This run uses the ASAP7 PDK with modified .lib files. The gates' delay, capacitance and power values were changed, so the results differ from those of the original ASAP7. The other PDK files (.lef, .gds, wire RC) are unchanged.

## src/rtl/replacement_pkg.sv

```systemverilog
// Shared types and helpers for the replacement access driver.
// Optional feature macro: REPLACEMENT_PREFER_INVALID_EN (see replacement_access_driver.sv).
package replacement_pkg;

  typedef enum logic [1:0] {
    IDLE   = 2'd0,
    SELECT = 2'd1,
    EVICT  = 2'd2,
    GRANT  = 2'd3
  } replacement_state_t;

  // Line-index width: ceil(log2(lines)), never below 1.
  function automatic int counter_width(input int lines);
    int w;
    w = 1;
    while ((1 << w) < lines) w++;
    return w;
  endfunction

endpackage

```

## src/rtl/invalid_line_finder.sv

```systemverilog
// Priority encoder over the valid vector: reports whether any line is
// invalid and the lowest such index.
module invalid_line_finder #(
  parameter int NUMBER_OF_CACHE_LINES = 8,
  parameter int COUNTER_WIDTH         = 3
) (
  input  logic [NUMBER_OF_CACHE_LINES-1:0] valid,
  output logic                             found,
  output logic [COUNTER_WIDTH-1:0]         lowestInvalid
);

  // Scan from the top down so the lowest invalid index is the last write.
  always_comb begin
    found         = 1'b0;
    lowestInvalid = '0;
    for (int i = NUMBER_OF_CACHE_LINES - 1; i >= 0; i--) begin
      if (!valid[i]) begin
        found         = 1'b1;
        lowestInvalid = COUNTER_WIDTH'(i);
      end
    end
  end

endmodule

```

## src/rtl/replacement_access_driver.sv

```systemverilog
// Master-side driver for the replacement-algorithm interface: tracks line
// valid bits, serves allocations (select victim, optional eviction, grant)
// and forwards hit/snoop events as one-cycle access/invalidate pulses.
// Build option: define REPLACEMENT_PREFER_INVALID_EN to pick the lowest
// invalid line before consulting the replacement algorithm.
module replacement_access_driver
  import replacement_pkg::*;
#(
  parameter int NUMBER_OF_CACHE_LINES = 8,
  parameter int COUNTER_WIDTH         = counter_width(NUMBER_OF_CACHE_LINES)
) (
  input  logic                     clock,
  input  logic                     reset,
  input  logic                     hitEnable,
  input  logic [COUNTER_WIDTH-1:0] hitCacheLine,
  input  logic                     snoopInvalidateEnable,
  input  logic [COUNTER_WIDTH-1:0] snoopInvalidateLine,
  input  logic                     allocateRequest,
  output logic                     allocateGrant,
  output logic [COUNTER_WIDTH-1:0] allocatedCacheLine,
  output logic                     evictRequest,
  output logic [COUNTER_WIDTH-1:0] evictCacheLine,
  input  logic                     evictDone,
  output logic [COUNTER_WIDTH-1:0] lastAccessedCacheLine,
  output logic                     accessEnable,
  output logic [COUNTER_WIDTH-1:0] invalidatedCacheLine,
  output logic                     invalidateEnable,
  input  logic [COUNTER_WIDTH-1:0] replacementCacheLine
);

  replacement_state_t               state, nextState;
  logic [NUMBER_OF_CACHE_LINES-1:0] valid;
  logic [COUNTER_WIDTH-1:0]         victim, victimNext;
  logic                             victimNextValid;
  logic                             evictAck;

  // evictDone only counts once the request is actually visible outside.
  assign evictAck = evictRequest && evictDone;

`ifdef REPLACEMENT_PREFER_INVALID_EN
  logic                     invalidFound;
  logic [COUNTER_WIDTH-1:0] firstInvalid;

  invalid_line_finder #(
    .NUMBER_OF_CACHE_LINES(NUMBER_OF_CACHE_LINES),
    .COUNTER_WIDTH        (COUNTER_WIDTH)
  ) finder (
    .valid        (valid),
    .found        (invalidFound),
    .lowestInvalid(firstInvalid)
  );

  assign victimNext = invalidFound ? firstInvalid : replacementCacheLine;
`else
  assign victimNext = replacementCacheLine;
`endif

  // Valid bit of the proposed victim; out-of-range indices read as invalid.
  always_comb begin
    victimNextValid = 1'b0;
    for (int i = 0; i < NUMBER_OF_CACHE_LINES; i++) begin
      if (victimNext == COUNTER_WIDTH'(i)) victimNextValid = valid[i];
    end
  end

  // FSM state register.
  always_ff @(posedge clock or negedge reset) begin
    if (!reset) state <= IDLE;
    else        state <= nextState;
  end

  // FSM next-state logic.
  always_comb begin
    nextState = state;
    case (state)
      IDLE:    if (allocateRequest) nextState = SELECT;
      SELECT:  nextState = victimNextValid ? EVICT : GRANT;
      EVICT:   if (evictAck) nextState = GRANT;
      GRANT:   nextState = IDLE;
      default: nextState = IDLE;
    endcase
  end

  // Victim is captured once, in SELECT, and held through EVICT/GRANT.
  always_ff @(posedge clock or negedge reset) begin
    if (!reset)               victim <= '0;
    else if (state == SELECT) victim <= victimNext;
  end

  // Valid bits: snoop clear, eviction clear, then grant set (grant wins,
  // since the newly allocated contents belong to a different tag).
  always_ff @(posedge clock or negedge reset) begin
    if (!reset) begin
      valid <= '0;
    end else begin
      for (int i = 0; i < NUMBER_OF_CACHE_LINES; i++) begin
        if (snoopInvalidateEnable && snoopInvalidateLine == COUNTER_WIDTH'(i))
          valid[i] <= 1'b0;
        if (state == EVICT && evictAck && victim == COUNTER_WIDTH'(i))
          valid[i] <= 1'b0;
        if (state == GRANT && victim == COUNTER_WIDTH'(i))
          valid[i] <= 1'b1;
      end
    end
  end

  // Registered interface outputs; pulses last exactly one cycle.
  always_ff @(posedge clock or negedge reset) begin
    if (!reset) begin
      allocateGrant         <= 1'b0;
      allocatedCacheLine    <= '0;
      evictRequest          <= 1'b0;
      evictCacheLine        <= '0;
      accessEnable          <= 1'b0;
      lastAccessedCacheLine <= '0;
      invalidateEnable      <= 1'b0;
      invalidatedCacheLine  <= '0;
    end else begin
      allocateGrant <= (state == GRANT);
      if (state == GRANT) allocatedCacheLine <= victim;

      evictRequest <= (state == EVICT) && !evictAck;
      if (state == EVICT) evictCacheLine <= victim;

      // Hits are only honoured in IDLE; the CPU is stalled during a miss.
      accessEnable <= (state == GRANT) || (state == IDLE && hitEnable);
      if (state == GRANT)                  lastAccessedCacheLine <= victim;
      else if (state == IDLE && hitEnable) lastAccessedCacheLine <= hitCacheLine;

      invalidateEnable <= snoopInvalidateEnable;
      if (snoopInvalidateEnable) invalidatedCacheLine <= snoopInvalidateLine;
    end
  end

endmodule

```

## config.mk

```make
export PLATFORM = asap7
export DESIGN_NAME = replacement_access_driver
export DESIGN_NICKNAME = d
export VERILOG_FILES = /design/src/rtl/replacement_pkg.sv /design/src/rtl/invalid_line_finder.sv /design/src/rtl/replacement_access_driver.sv
export SDC_FILE = /design/constraint.sdc
export NUM_CORES = 1
export LEC_CHECK = 0
export ABC_AREA = 1
export BUFFER_PORTS_ARGS = -buffer_cell BUFx2_ASAP7_75t_R
export CORE_AREA = 1.5 1.5 7.8 8
export CORNER = WC
export CTS_BUF_LIST = BUFx16f_ASAP7_75t_R
export CTS_CLUSTER_DIAMETER = 30
export CTS_CLUSTER_SIZE = 40
export DETAILED_ROUTE_END_ITERATION = 8
export DIE_AREA = 0 0 9.3 9.5
export PLACE_DENSITY = 0.92
export RECOVER_POWER = 25
export SLEW_MARGIN = 10
export SYNTH_ARGS = -nofsm -noshare
export SYNTH_HDL_FRONTEND = slang
export SYNTH_SLANG_ARGS = --single-unit
export WC_NLDM_LIB_FILES = /design/modified/asap7sc7p5t_AO_RVT_SS_nldm_211120.lib /design/modified/asap7sc7p5t_INVBUF_RVT_SS_nldm_220122.lib /design/modified/asap7sc7p5t_OA_RVT_SS_nldm_211120.lib /design/modified/asap7sc7p5t_SIMPLE_RVT_SS_nldm_211120.lib /design/modified/asap7sc7p5t_SEQ_RVT_SS_nldm_220123.lib
```

## constraint.sdc

```tcl
# times in ps, capacitances in fF
create_clock -name clock -period 470 [get_ports clock]
set_clock_uncertainty 20 [all_clocks]
set_input_delay 47 -clock clock [delete_from_list [all_inputs] [get_ports clock]]
set_output_delay 47 -clock clock [all_outputs]
set_load 5 [all_outputs]
```

## asap7_excerpts/config.mk

```make
# Some lines of asap7/config.mk
# The design's config.mk overrides what is set with ?=.
export DONT_USE_CELLS          = *x1p*_ASAP7* *xp*_ASAP7*
export DONT_USE_CELLS          += SDF* ICG*
export PLACE_DENSITY ?= 0.60
export MIN_ROUTING_LAYER       ?= M2
export MIN_CLK_ROUTING_LAYER   ?= M4
export MAX_ROUTING_LAYER       ?= M7
```

## asap7_excerpts/tech.lef

```lef
# Some lines of asap7/lef/asap7_tech_1x_201209.lef
LAYER M1
  TYPE ROUTING ;
  DIRECTION VERTICAL ;
  PITCH 0.036 ;
  WIDTH 0.018 ;
END M1
LAYER M2
  TYPE ROUTING ;
  DIRECTION HORIZONTAL ;
  WIDTH 0.018 ;
  PITCH 0.045 0.036 ;
END M2
LAYER M3
  TYPE ROUTING ;
  DIRECTION VERTICAL ;
  PITCH 0.036 ;
  WIDTH 0.018 ;
END M3
LAYER M4
  TYPE ROUTING ;
  DIRECTION HORIZONTAL ;
  PITCH 0.048 ;
  WIDTH 0.024 ;
END M4
LAYER M5
  TYPE ROUTING ;
  DIRECTION VERTICAL ;
  PITCH 0.048 ;
  WIDTH 0.024 ;
END M5
LAYER M6
  TYPE ROUTING ;
  DIRECTION HORIZONTAL ;
  PITCH 0.064 ;
  WIDTH 0.032 ;
END M6
LAYER M7
  TYPE ROUTING ;
  DIRECTION VERTICAL ;
  PITCH 0.064 ;
  WIDTH 0.032 ;
  TYPE ROUTING ;
  DIRECTION VERTICAL ;
END M7
# Some lines of asap7/lef/asap7sc7p5t_28_R_1x_220121a.lef
SITE asap7sc7p5t
  CLASS CORE ;
  SIZE 0.054 BY 0.270 ;
END asap7sc7p5t
```

## asap7_excerpts/setRC.tcl

```tcl
# Some lines of asap7/setRC.tcl
# Resistance in kohm and capacitance in fF, per um of wire. Final timing uses extracted values instead.
set_layer_rc -layer M2 -resistance 4.62311E-02 -capacitance 1.84542E-01
set_layer_rc -layer M3 -resistance 3.63251E-02 -capacitance 1.53955E-01
set_layer_rc -layer M4 -resistance 2.03083E-02 -capacitance 1.89434E-01
set_layer_rc -layer M5 -resistance 1.93005E-02 -capacitance 1.71593E-01
set_layer_rc -layer M6 -resistance 1.18619E-02 -capacitance 1.76146E-01
set_layer_rc -layer M7 -resistance 1.25311E-02 -capacitance 1.47030E-01
set_wire_rc -signal -resistance 3.23151E-02 -capacitance 1.73323E-01
set_wire_rc -clock -resistance 5.13971E-02 -capacitance 1.44549E-01
```

## asap7_excerpts/modified/cells.lib

```liberty
/* Modified .lib (not the original ASAP7 values) */
/* An excerpt, not the whole library; the values are the modified ones that the flow read. It holds,
   for a selection of cell families, the type with the most total area after synthesis. It also
   covers part of the worst setup path after synthesis. Delay tables are given for some arcs of that
   path, cut to the rows and columns near its slews and loads. The other tables are samples, cut to
   their first index points. Units and nominal conditions, the same in each file, are given once.
   Everything else is left out. */
/* /design/modified/asap7sc7p5t_AO_RVT_SS_nldm_211120.lib (modified) */
library (asap7sc7p5t_AO_RVT_SS_nldm_211120) {
  delay_model : table_lookup;
  capacitive_load_unit (1,ff);
  leakage_power_unit : "1pW";
  time_unit : "1ps";
  voltage_unit : "1V";
  input_threshold_pct_fall : 50;
  input_threshold_pct_rise : 50;
  nom_voltage : 0.63;
  output_threshold_pct_fall : 50;
  output_threshold_pct_rise : 50;
  slew_lower_threshold_pct_fall : 10;
  slew_lower_threshold_pct_rise : 10;
  slew_upper_threshold_pct_fall : 90;
  slew_upper_threshold_pct_rise : 90;
  lu_table_template (delay_template_7x7_x1) {
    variable_1 : input_net_transition;
    variable_2 : total_output_net_capacitance;
  }
  power_lut_template (power_template_7x7_x1) {
    variable_1 : input_transition_time;
    variable_2 : total_output_net_capacitance;
  }
  cell (AO21x1_ASAP7_75t_R) {
    area : 0.08748;
    leakage_power () {
      value : 1499.84;
    }
    pin (Y) {
      direction : output;
      function : "(A1 * A2) + (B)";
      max_capacitance : 46.08;
      internal_power () {
        related_pin : "B";
        when : "(!A1 * !A2)";
        rise_power (power_template_7x7_x1) {
          index_1 ("5, 10, 20");
          index_2 ("0.72, 1.44");
          values ( \
            "0.0619255, 0.063957", \
            "0.0601318, 0.0622418", \
            "0.0568337, 0.0587007" \
          );
        }
      }
    }
    pin (A1) {
      direction : input;
      capacitance : 0.442475;
    }
    pin (A2) {
      direction : input;
      capacitance : 0.454297;
    }
    pin (B) {
      direction : input;
      capacitance : 0.455061;
    }
  }
  cell (AO21x2_ASAP7_75t_R) {
    area : 0.10206;
    pin (Y) {
      direction : output;
      function : "(A1 * A2) + (B)";
      max_capacitance : 92.16;
      timing () {
        related_pin : "A1";
        timing_sense : positive_unate;
        timing_type : combinational;
        cell_rise (delay_template_7x7_x1) {
          index_1 ("5, 10, 20");
          index_2 ("1.44, 2.88");
          values ( \
            "15.5225, 18.5714", \
            "16.2178, 19.2654", \
            "17.5619, 20.5967" \
          );
        }
      }
    }
    pin (A1) {
      direction : input;
      capacitance : 0.44286;
    }
    pin (A2) {
      direction : input;
      capacitance : 0.45553;
    }
    pin (B) {
      direction : input;
      capacitance : 0.456048;
    }
  }
}
/* /design/modified/asap7sc7p5t_INVBUF_RVT_SS_nldm_220122.lib (modified) */
library (asap7sc7p5t_INVBUF_RVT_SS_nldm_211120) {
  lu_table_template (delay_template_7x7_x1) {
    variable_1 : input_net_transition;
    variable_2 : total_output_net_capacitance;
  }
  cell (BUFx3_ASAP7_75t_R) {
    area : 0.08748;
    pin (Y) {
      direction : output;
      function : "A";
      max_capacitance : 92.16;
      timing () {
        related_pin : "A";
        timing_sense : positive_unate;
        timing_type : combinational;
        cell_fall (delay_template_7x7_x1) {
          index_1 ("5, 10, 20");
          index_2 ("1.44, 2.88, 5.76");
          values ( \
            "17.6217, 20.0136, 24.0346", \
            "18.7667, 21.1711, 25.1757", \
            "21.3613, 23.7682, 27.7826" \
          );
        }
      }
    }
    pin (A) {
      direction : input;
      capacitance : 0.611215;
    }
  }
  cell (BUFx6f_ASAP7_75t_R) {
    area : 0.1458;
    leakage_power () {
      value : 6845.83;
    }
    pin (Y) {
      direction : output;
      function : "A";
      max_capacitance : 184.32;
    }
    pin (A) {
      direction : input;
      capacitance : 1.16401;
    }
  }
  cell (INVx1_ASAP7_75t_R) {
    area : 0.04374;
    leakage_power () {
      value : 869.804;
    }
    pin (Y) {
      direction : output;
      function : "!A";
      max_capacitance : 46.08;
      timing () {
        related_pin : "A";
        timing_sense : negative_unate;
        timing_type : combinational;
        cell_rise (delay_template_7x7_x1) {
          index_1 ("5, 10, 20");
          index_2 ("0.72, 1.44");
          values ( \
            "9.33987, 13.7459", \
            "11.0032, 15.4396", \
            "14.2974, 18.8271" \
          );
        }
      }
    }
    pin (A) {
      direction : input;
      capacitance : 0.677156;
    }
  }
}
/* /design/modified/asap7sc7p5t_OA_RVT_SS_nldm_211120.lib (modified) */
library (asap7sc7p5t_OA_RVT_SS_nldm_211120) {
  lu_table_template (delay_template_7x7_x1) {
    variable_1 : input_net_transition;
    variable_2 : total_output_net_capacitance;
  }
  power_lut_template (power_template_7x7_x1) {
    variable_1 : input_transition_time;
    variable_2 : total_output_net_capacitance;
  }
  cell (OAI21x1_ASAP7_75t_R) {
    area : 0.11664;
    leakage_power () {
      value : 1737.38;
    }
    pin (Y) {
      direction : output;
      function : "(!A1 * !A2) + (!B)";
      max_capacitance : 46.08;
      timing () {
        related_pin : "A1";
        timing_sense : negative_unate;
        timing_type : combinational;
        cell_rise (delay_template_7x7_x1) {
          index_1 ("5, 10, 20");
          index_2 ("0.72, 1.44");
          values ( \
            "8.00941, 10.4878", \
            "8.75714, 11.2238", \
            "10.3607, 12.8335" \
          );
        }
      }
      internal_power () {
        related_pin : "B";
        when : "(!A1 * A2)";
        rise_power (power_template_7x7_x1) {
          index_1 ("5, 10, 20");
          index_2 ("0.72, 1.44, 2.88");
          values ( \
            "0.268122, 0.271477, 0.274421", \
            "0.263357, 0.266704, 0.27145", \
            "0.256929, 0.261439, 0.264602" \
          );
        }
      }
    }
    pin (A1) {
      direction : input;
      capacitance : 1.15163;
    }
    pin (A2) {
      direction : input;
      capacitance : 0.979291;
    }
    pin (B) {
      direction : input;
      capacitance : 1.30767;
    }
  }
}
/* /design/modified/asap7sc7p5t_SIMPLE_RVT_SS_nldm_211120.lib (modified) */
library (asap7sc7p5t_SIMPLE_RVT_SS_nldm_211120) {
  lu_table_template (delay_template_7x7_x1) {
    variable_1 : input_net_transition;
    variable_2 : total_output_net_capacitance;
  }
  cell (AND2x2_ASAP7_75t_R) {
    area : 0.08748;
    leakage_power () {
      value : 2281.04;
    }
    pin (Y) {
      direction : output;
      function : "(A * B)";
      max_capacitance : 92.16;
      timing () {
        related_pin : "A";
        timing_sense : positive_unate;
        timing_type : combinational;
        cell_rise (delay_template_7x7_x1) {
          index_1 ("5, 10");
          index_2 ("1.44, 2.88");
          values ( \
            "18.9822, 22.7883", \
            "19.9387, 23.743" \
          );
        }
      }
    }
    pin (A) {
      direction : input;
      capacitance : 0.54147;
    }
    pin (B) {
      direction : input;
      capacitance : 0.593369;
    }
  }
  cell (NAND2x1_ASAP7_75t_R) {
    area : 0.08748;
    leakage_power () {
      value : 1183.08;
    }
    pin (Y) {
      direction : output;
      function : "(!A) + (!B)";
      max_capacitance : 46.08;
      timing () {
        related_pin : "A";
        timing_sense : negative_unate;
        timing_type : combinational;
        cell_rise (delay_template_7x7_x1) {
          index_1 ("5, 10, 20");
          index_2 ("0.72, 1.44");
          values ( \
            "12.8318, 16.9005", \
            "14.2412, 18.345", \
            "17.2739, 21.3527" \
          );
        }
      }
    }
    pin (A) {
      direction : input;
      capacitance : 1.09138;
    }
    pin (B) {
      direction : input;
      capacitance : 1.09084;
    }
  }
  cell (NOR2x1_ASAP7_75t_R) {
    area : 0.08748;
    leakage_power () {
      value : 2245.2;
    }
    pin (Y) {
      direction : output;
      function : "(!A * !B)";
      max_capacitance : 46.08;
      timing () {
        related_pin : "A";
        timing_sense : negative_unate;
        timing_type : combinational;
        cell_rise (delay_template_7x7_x1) {
          index_1 ("5, 10, 20");
          index_2 ("0.72, 1.44");
          values ( \
            "9.62184, 12.8304", \
            "10.748, 13.9804", \
            "12.6975, 15.954" \
          );
        }
      }
    }
    pin (A) {
      direction : input;
      capacitance : 1.10004;
    }
    pin (B) {
      direction : input;
      capacitance : 1.11812;
    }
  }
  cell (OR3x1_ASAP7_75t_R) {
    area : 0.08748;
    leakage_power () {
      value : 1105.6;
    }
    pin (Y) {
      direction : output;
      function : "(A) + (B) + (C)";
      max_capacitance : 46.08;
      timing () {
        related_pin : "B";
        timing_sense : positive_unate;
        timing_type : combinational;
        cell_fall (delay_template_7x7_x1) {
          index_1 ("5, 10, 20");
          index_2 ("0.72, 1.44, 2.88");
          values ( \
            "25.0205, 28.2741, 33.6006", \
            "25.6754, 28.9289, 34.2527", \
            "26.9154, 30.1722, 35.499" \
          );
        }
      }
    }
    pin (A) {
      direction : input;
      capacitance : 0.450327;
    }
    pin (B) {
      direction : input;
      capacitance : 0.41894;
    }
    pin (C) {
      direction : input;
      capacitance : 0.419368;
    }
  }
  cell (TIEHIx1_ASAP7_75t_R) {
    area : 0.04374;
    leakage_power () {
      value : 1.88463;
    }
    pin (H) {
      direction : output;
      function : "1";
    }
  }
}
/* /design/modified/asap7sc7p5t_SEQ_RVT_SS_nldm_220123.lib (modified) */
library (asap7sc7p5t_SEQ_RVT_SS_nldm_220123) {
  lu_table_template (delay_template_7x7) {
    variable_1 : input_net_transition;
    variable_2 : total_output_net_capacitance;
  }
  power_lut_template (passive_power_template_7x1) {
    variable_1 : input_transition_time;
  }
  cell (DFFASRHQNx1_ASAP7_75t_R) {
    area : 0.37908;
    leakage_power () {
      value : 6366.98;
    }
    pin (QN) {
      direction : output;
      function : "IQN";
      max_capacitance : 46.08;
      timing () {
        related_pin : "CLK";
        timing_sense : non_unate;
        timing_type : rising_edge;
        cell_fall (delay_template_7x7) {
          index_1 ("5, 10, 20");
          index_2 ("1.44, 2.88");
          values ( \
            "55.613, 64.4143", \
            "56.762, 65.565", \
            "59.0424, 67.8485" \
          );
        }
      }
    }
    pin (CLK) {
      direction : input;
      capacitance : 0.529458;
      internal_power () {
        when : "(!D * !RESETN * !SETN * !QN)";
        rise_power (passive_power_template_7x1) {
          index_1 ("5, 10, 20");
          values ( \
            "0.195287, 0.19384, 0.19155" \
          );
        }
      }
    }
    pin (D) {
      direction : input;
      capacitance : 0.643929;
    }
    pin (RESETN) {
      direction : input;
      capacitance : 0.858911;
    }
    pin (SETN) {
      direction : input;
      capacitance : 1.25222;
    }
    ff (IQN,IQNN) {
      clear : "!SETN";
      clocked_on : "CLK";
      next_state : "!D";
      preset : "!RESETN";
    }
  }
}
```

The following results are with the modified .lib, not the original.
# The excerpt's cells in the synthesized netlist
# synth_cells_by_type
cell,n,total_area_um2
DFFASRHQNx1,29,10.993
OAI21x1,18,2.100
AO21x1,18,1.575
INVx1,34,1.487
OR3x1,14,1.225
NOR2x1,8,0.700
AND2x2,7,0.612
NAND2x1,6,0.525
AO21x2,3,0.306
BUFx6f,2,0.292
BUFx3,1,0.087
TIEHIx1,1,0.044
other types (10),28,2.989
total,169,22.934

# Slew, load and delay along the worst setup path after synthesis
# No wires, ideal clock.
# synth_launch
path_kind,reg-to-reg
launch_clk_at_ps,0.0
# synth_path_arcs
cell,pins,edge_in_out,in_slew_ps,output_load_fF,cell_delay_ps,t_out_ps
DFFASRHQNx1,CLK->QN,rise->fall,0.0,2.26,59.5,59.5
BUFx12f,A->Y,fall->fall,33.2,8.87,25.2,84.7
OR3x1,B->Y,fall->fall,11.4,0.61,25.4,110.0
BUFx3,A->Y,fall->fall,10.6,4.47,23.5,133.6
INVx1,A->Y,fall->rise,15.9,0.45,11.3,144.8
AO21x1,B->Y,rise->rise,11.7,0.44,10.7,155.5
AO21x2,A1->Y,rise->rise,7.6,0.64,14.2,169.7
# synth_path_end
arrival_ps,169.7
t_required_ps,430.1
setup_slack_ps,260.3

The following results are with the modified .lib, not the original.
==> flow_summary_export.csv <==
group,metric,value,unit
clocking,clk_pin_slew,10,ps
place,placed_cell_area,27.05,µm²
synthesis,synthXorXnorAreaFrac,0,%
critical_path,max_stage_delay,92,ps
clocking,clock_path_buffers,2,
power_and_ir_drop,powerDensity,11390,nW/µm²
timing,slew_headroom,49.27,%
synthesis,synth_flop_cell,"DFFASRHQNx1",
die,ioPinCount,31,
critical_path,critical_path_arrival,245,ps
critical_path,cp-end-kind,"flip-flop",
synthesis,synthSimpleGateAreaFrac,17.48,%
timing,timing.hold.ws,2.323,ps
timing,final_hold_viol_count,0,
routing,final_antenna_net_count,0,
synthesis,avgSynthCellArea,0.1357,µm²
timing,tns,0,ps
global_routing,grt_pass1_wl,699,µm
synthesis,synth_comb_area_leader,"compound AO/OA/AOI/OAI gates",
routing,vias_per_cell,5.899,
critical_path,path_cells,"INVx5 > OR4x1 > NOR2x1 > OAI21x1",
clocking,cts-root-buf,"BUFx16f",
layout,fin_nets,245,
routing,drc,0,
timing,min_period,247.7,ps
worst_hold_path,hp-class,"input port to flip-flop",
die,design.die.area,88.35,µm²
clocking,cts_resized,0,
timing,worstMarginPinSlew,162.3,ps
critical_path,path_class,"flip-flop to flip-flop",
critical_path,crit_fanout,9,
place,port_buffers,30,
die,initial_core_util,58.96,%
global_routing,grt_usage,6.236,%
timing,grt_setup_unrepaired,"no",
layout,final_common_cell,"INVx1",
die,die_h,9.500,µm
synthesis,ys_async_sr_fraction,100.0,%
clocking,clk_latency,38,ps
power_and_ir_drop,ir_drop,5.918,mV
power_and_ir_drop,power_leakage,0.3210,µW
critical_path,start_kind,"flip-flop",
place,routabilityCongestion,0.5116,
synthesis,synth-compound-area-share,23.78,%
clocking,h-tree-depth,2,
routing,wl_per_cell,1.525,µm
layout,fin_util,73.91,%
synthesis,synth_area,22.93,µm²
die,core-area,38.90,µm²
timing,timing.final.crit_share,52.70,%
global_routing,grt_start_max_net_pins,30,
clocking,postCtsSetupBuffers,0,
synthesis,yosysWarnings,1,
timing,finalMaxSlewViolations,0,
job,cap_violations,0,
die,die_w,9.300,µm
layout,layout_common_cells,"35 x INVx1, 30 x BUFx2, 29 x DFFASRHQNx1, 29 x TIEHIx1",
routing,routed_wl,421,µm
global_routing,gr-total-overflow,0,
routing,vias,1628,
timing,clock.fmax,4037,MHz
clocking,holdBufCountCts,0,
layout,fin_area,28.75,µm²
layout,drive_gt1_share,24.35,%
critical_path,cp.required,467,ps
synthesis,yosys_register_bits,29,
synthesis,yosysUniqueCellTypes,22,
synthesis,synthAdderAreaFrac,0,%
clocking,cts_inserted_buffers,5,
routing,dr.pass1.iters,3,
routing,drt_iter0_markers,29,
outcome,outcome,"complete, no violations",
place,dpl.hpwl,335.6,µm
layout,syn_to_final_growth,25.37,%
clocking,cts.sinks,29,
synthesis,ys_seq_area_share,47.93,%
global_routing,grt_pass1_vias,1506,
layout,antennaDiodeCount,0,
die,rows,23,
layout,fillCellCount,206,
timing,setup_violations,0,
clocking,cts_tree,"done",
synthesis,syn_inst,169,
critical_path,cpMaxStageDelayCell,"DFFASRHQNx1",
-- Yosys cell counts (3+ instances only) --
cell type / instances / area share (%)
AND2x2: 7 / 2.7
DFFASRHQNx1: 29 / 48
NAND2x1: 6 / 2.3
OAI21x1: 18 / 9.2
INVx1: 34 / 6.5
NOR2x1: 8 / 3.1
OR3x1: 14 / 5.3
AND3x1: 6 / 2.3
AO21x1: 18 / 6.9
AOI21x1: 10 / 5.1
AO21x2: 3 / 1.3
OA21x2: 3 / 1.3
-- report_power, final --
part / switching, µW / total, µW / internal, µW
clock: 26.4 / 81.5 / 55.1
combinational: 88.0 / 138 / 49.5
sequential: 25.2 / 108 / 82.9
total: 140 / 327 / 187
-- routing by layer --
metal  part of all wire [%]  GRT usage [%]  routed length, µm  vias to the layer above
M1                        -              -                  -                      629
M2                       34          13.11                145                      882
M3                       51          12.47                216                       88
M4                      8.1          2.053                 34                       29
M5                      5.9          2.850                 25                        0
M6                        0              0                  0                        0
M7                        0              0                  0                        -
-- state kept, by name, summed over array words and instances (netlist names) --
name,cells
allocateGrant,1
state,2
evictRequest,1
allocatedCacheLine,3
victim,3
invalidatedCacheLine,3
accessEnable,1
evictCacheLine,3
lastAccessedCacheLine,3
invalidateEnable,1
valid,8
-- critical path: cells and delay by family (launching register included) --
kind	cells	cell delay [ps]
compound gates	1	10
simple gates	2	72
flops	1	92
buf+inv	1	31
-- cell families after synthesis --
kind of cell | count (synthesis)
AND/OR/NAND/NOR | 45
buffers and inverters | 42
flip-flops | 29
AO/OA/AOI/OAI | 52
other | 1
-- final timing paths --
path / startpoint / to / slack, ps / cells past startpoint
worst max-delay path: state[0] / valid[7] / 222 / 4
min in group asynchronous: reset / invalidatedCacheLine[1] / 29 / 1
worst min-delay path: snoopInvalidateEnable / invalidateEnable / 2 / 1
worst max register to register: state[0] / valid[7] / 222 / 4
worst min register to register: allocatedCacheLine[2] / allocatedCacheLine[2] / 30 / 1
max in group asynchronous: reset / lastAccessedCacheLine[2] / 370 / 1
-- final cells by class --
type                            count  area, µm²  share of cell area (%)
Timing Repair Buffer               30      2.187                   7.606
Inverter                           38      1.793                   6.237
Tie cell                           29      1.268                   4.412
Sequential cell                    29      10.99                   38.24
Clock inverter                      2     0.1021                  0.3550
Tap cell                           46      1.341                   4.665
Clock buffer                        5      1.604                   5.578
Multi-Input combinational cell     97      9.462                   32.91
-- per-stage QoR --
stage	std cells	setup slack, ps	total power [µW]
finish	276	222.3	327.4
global route	276	215.5	339.5
CTS	276	224.4	328.4
detailed placement	269	227.1	246.0
global placement	269	232.4	243.7
floorplan	197	260.3	224.9
No activity file was read; power rests on OpenSTA's default activity.
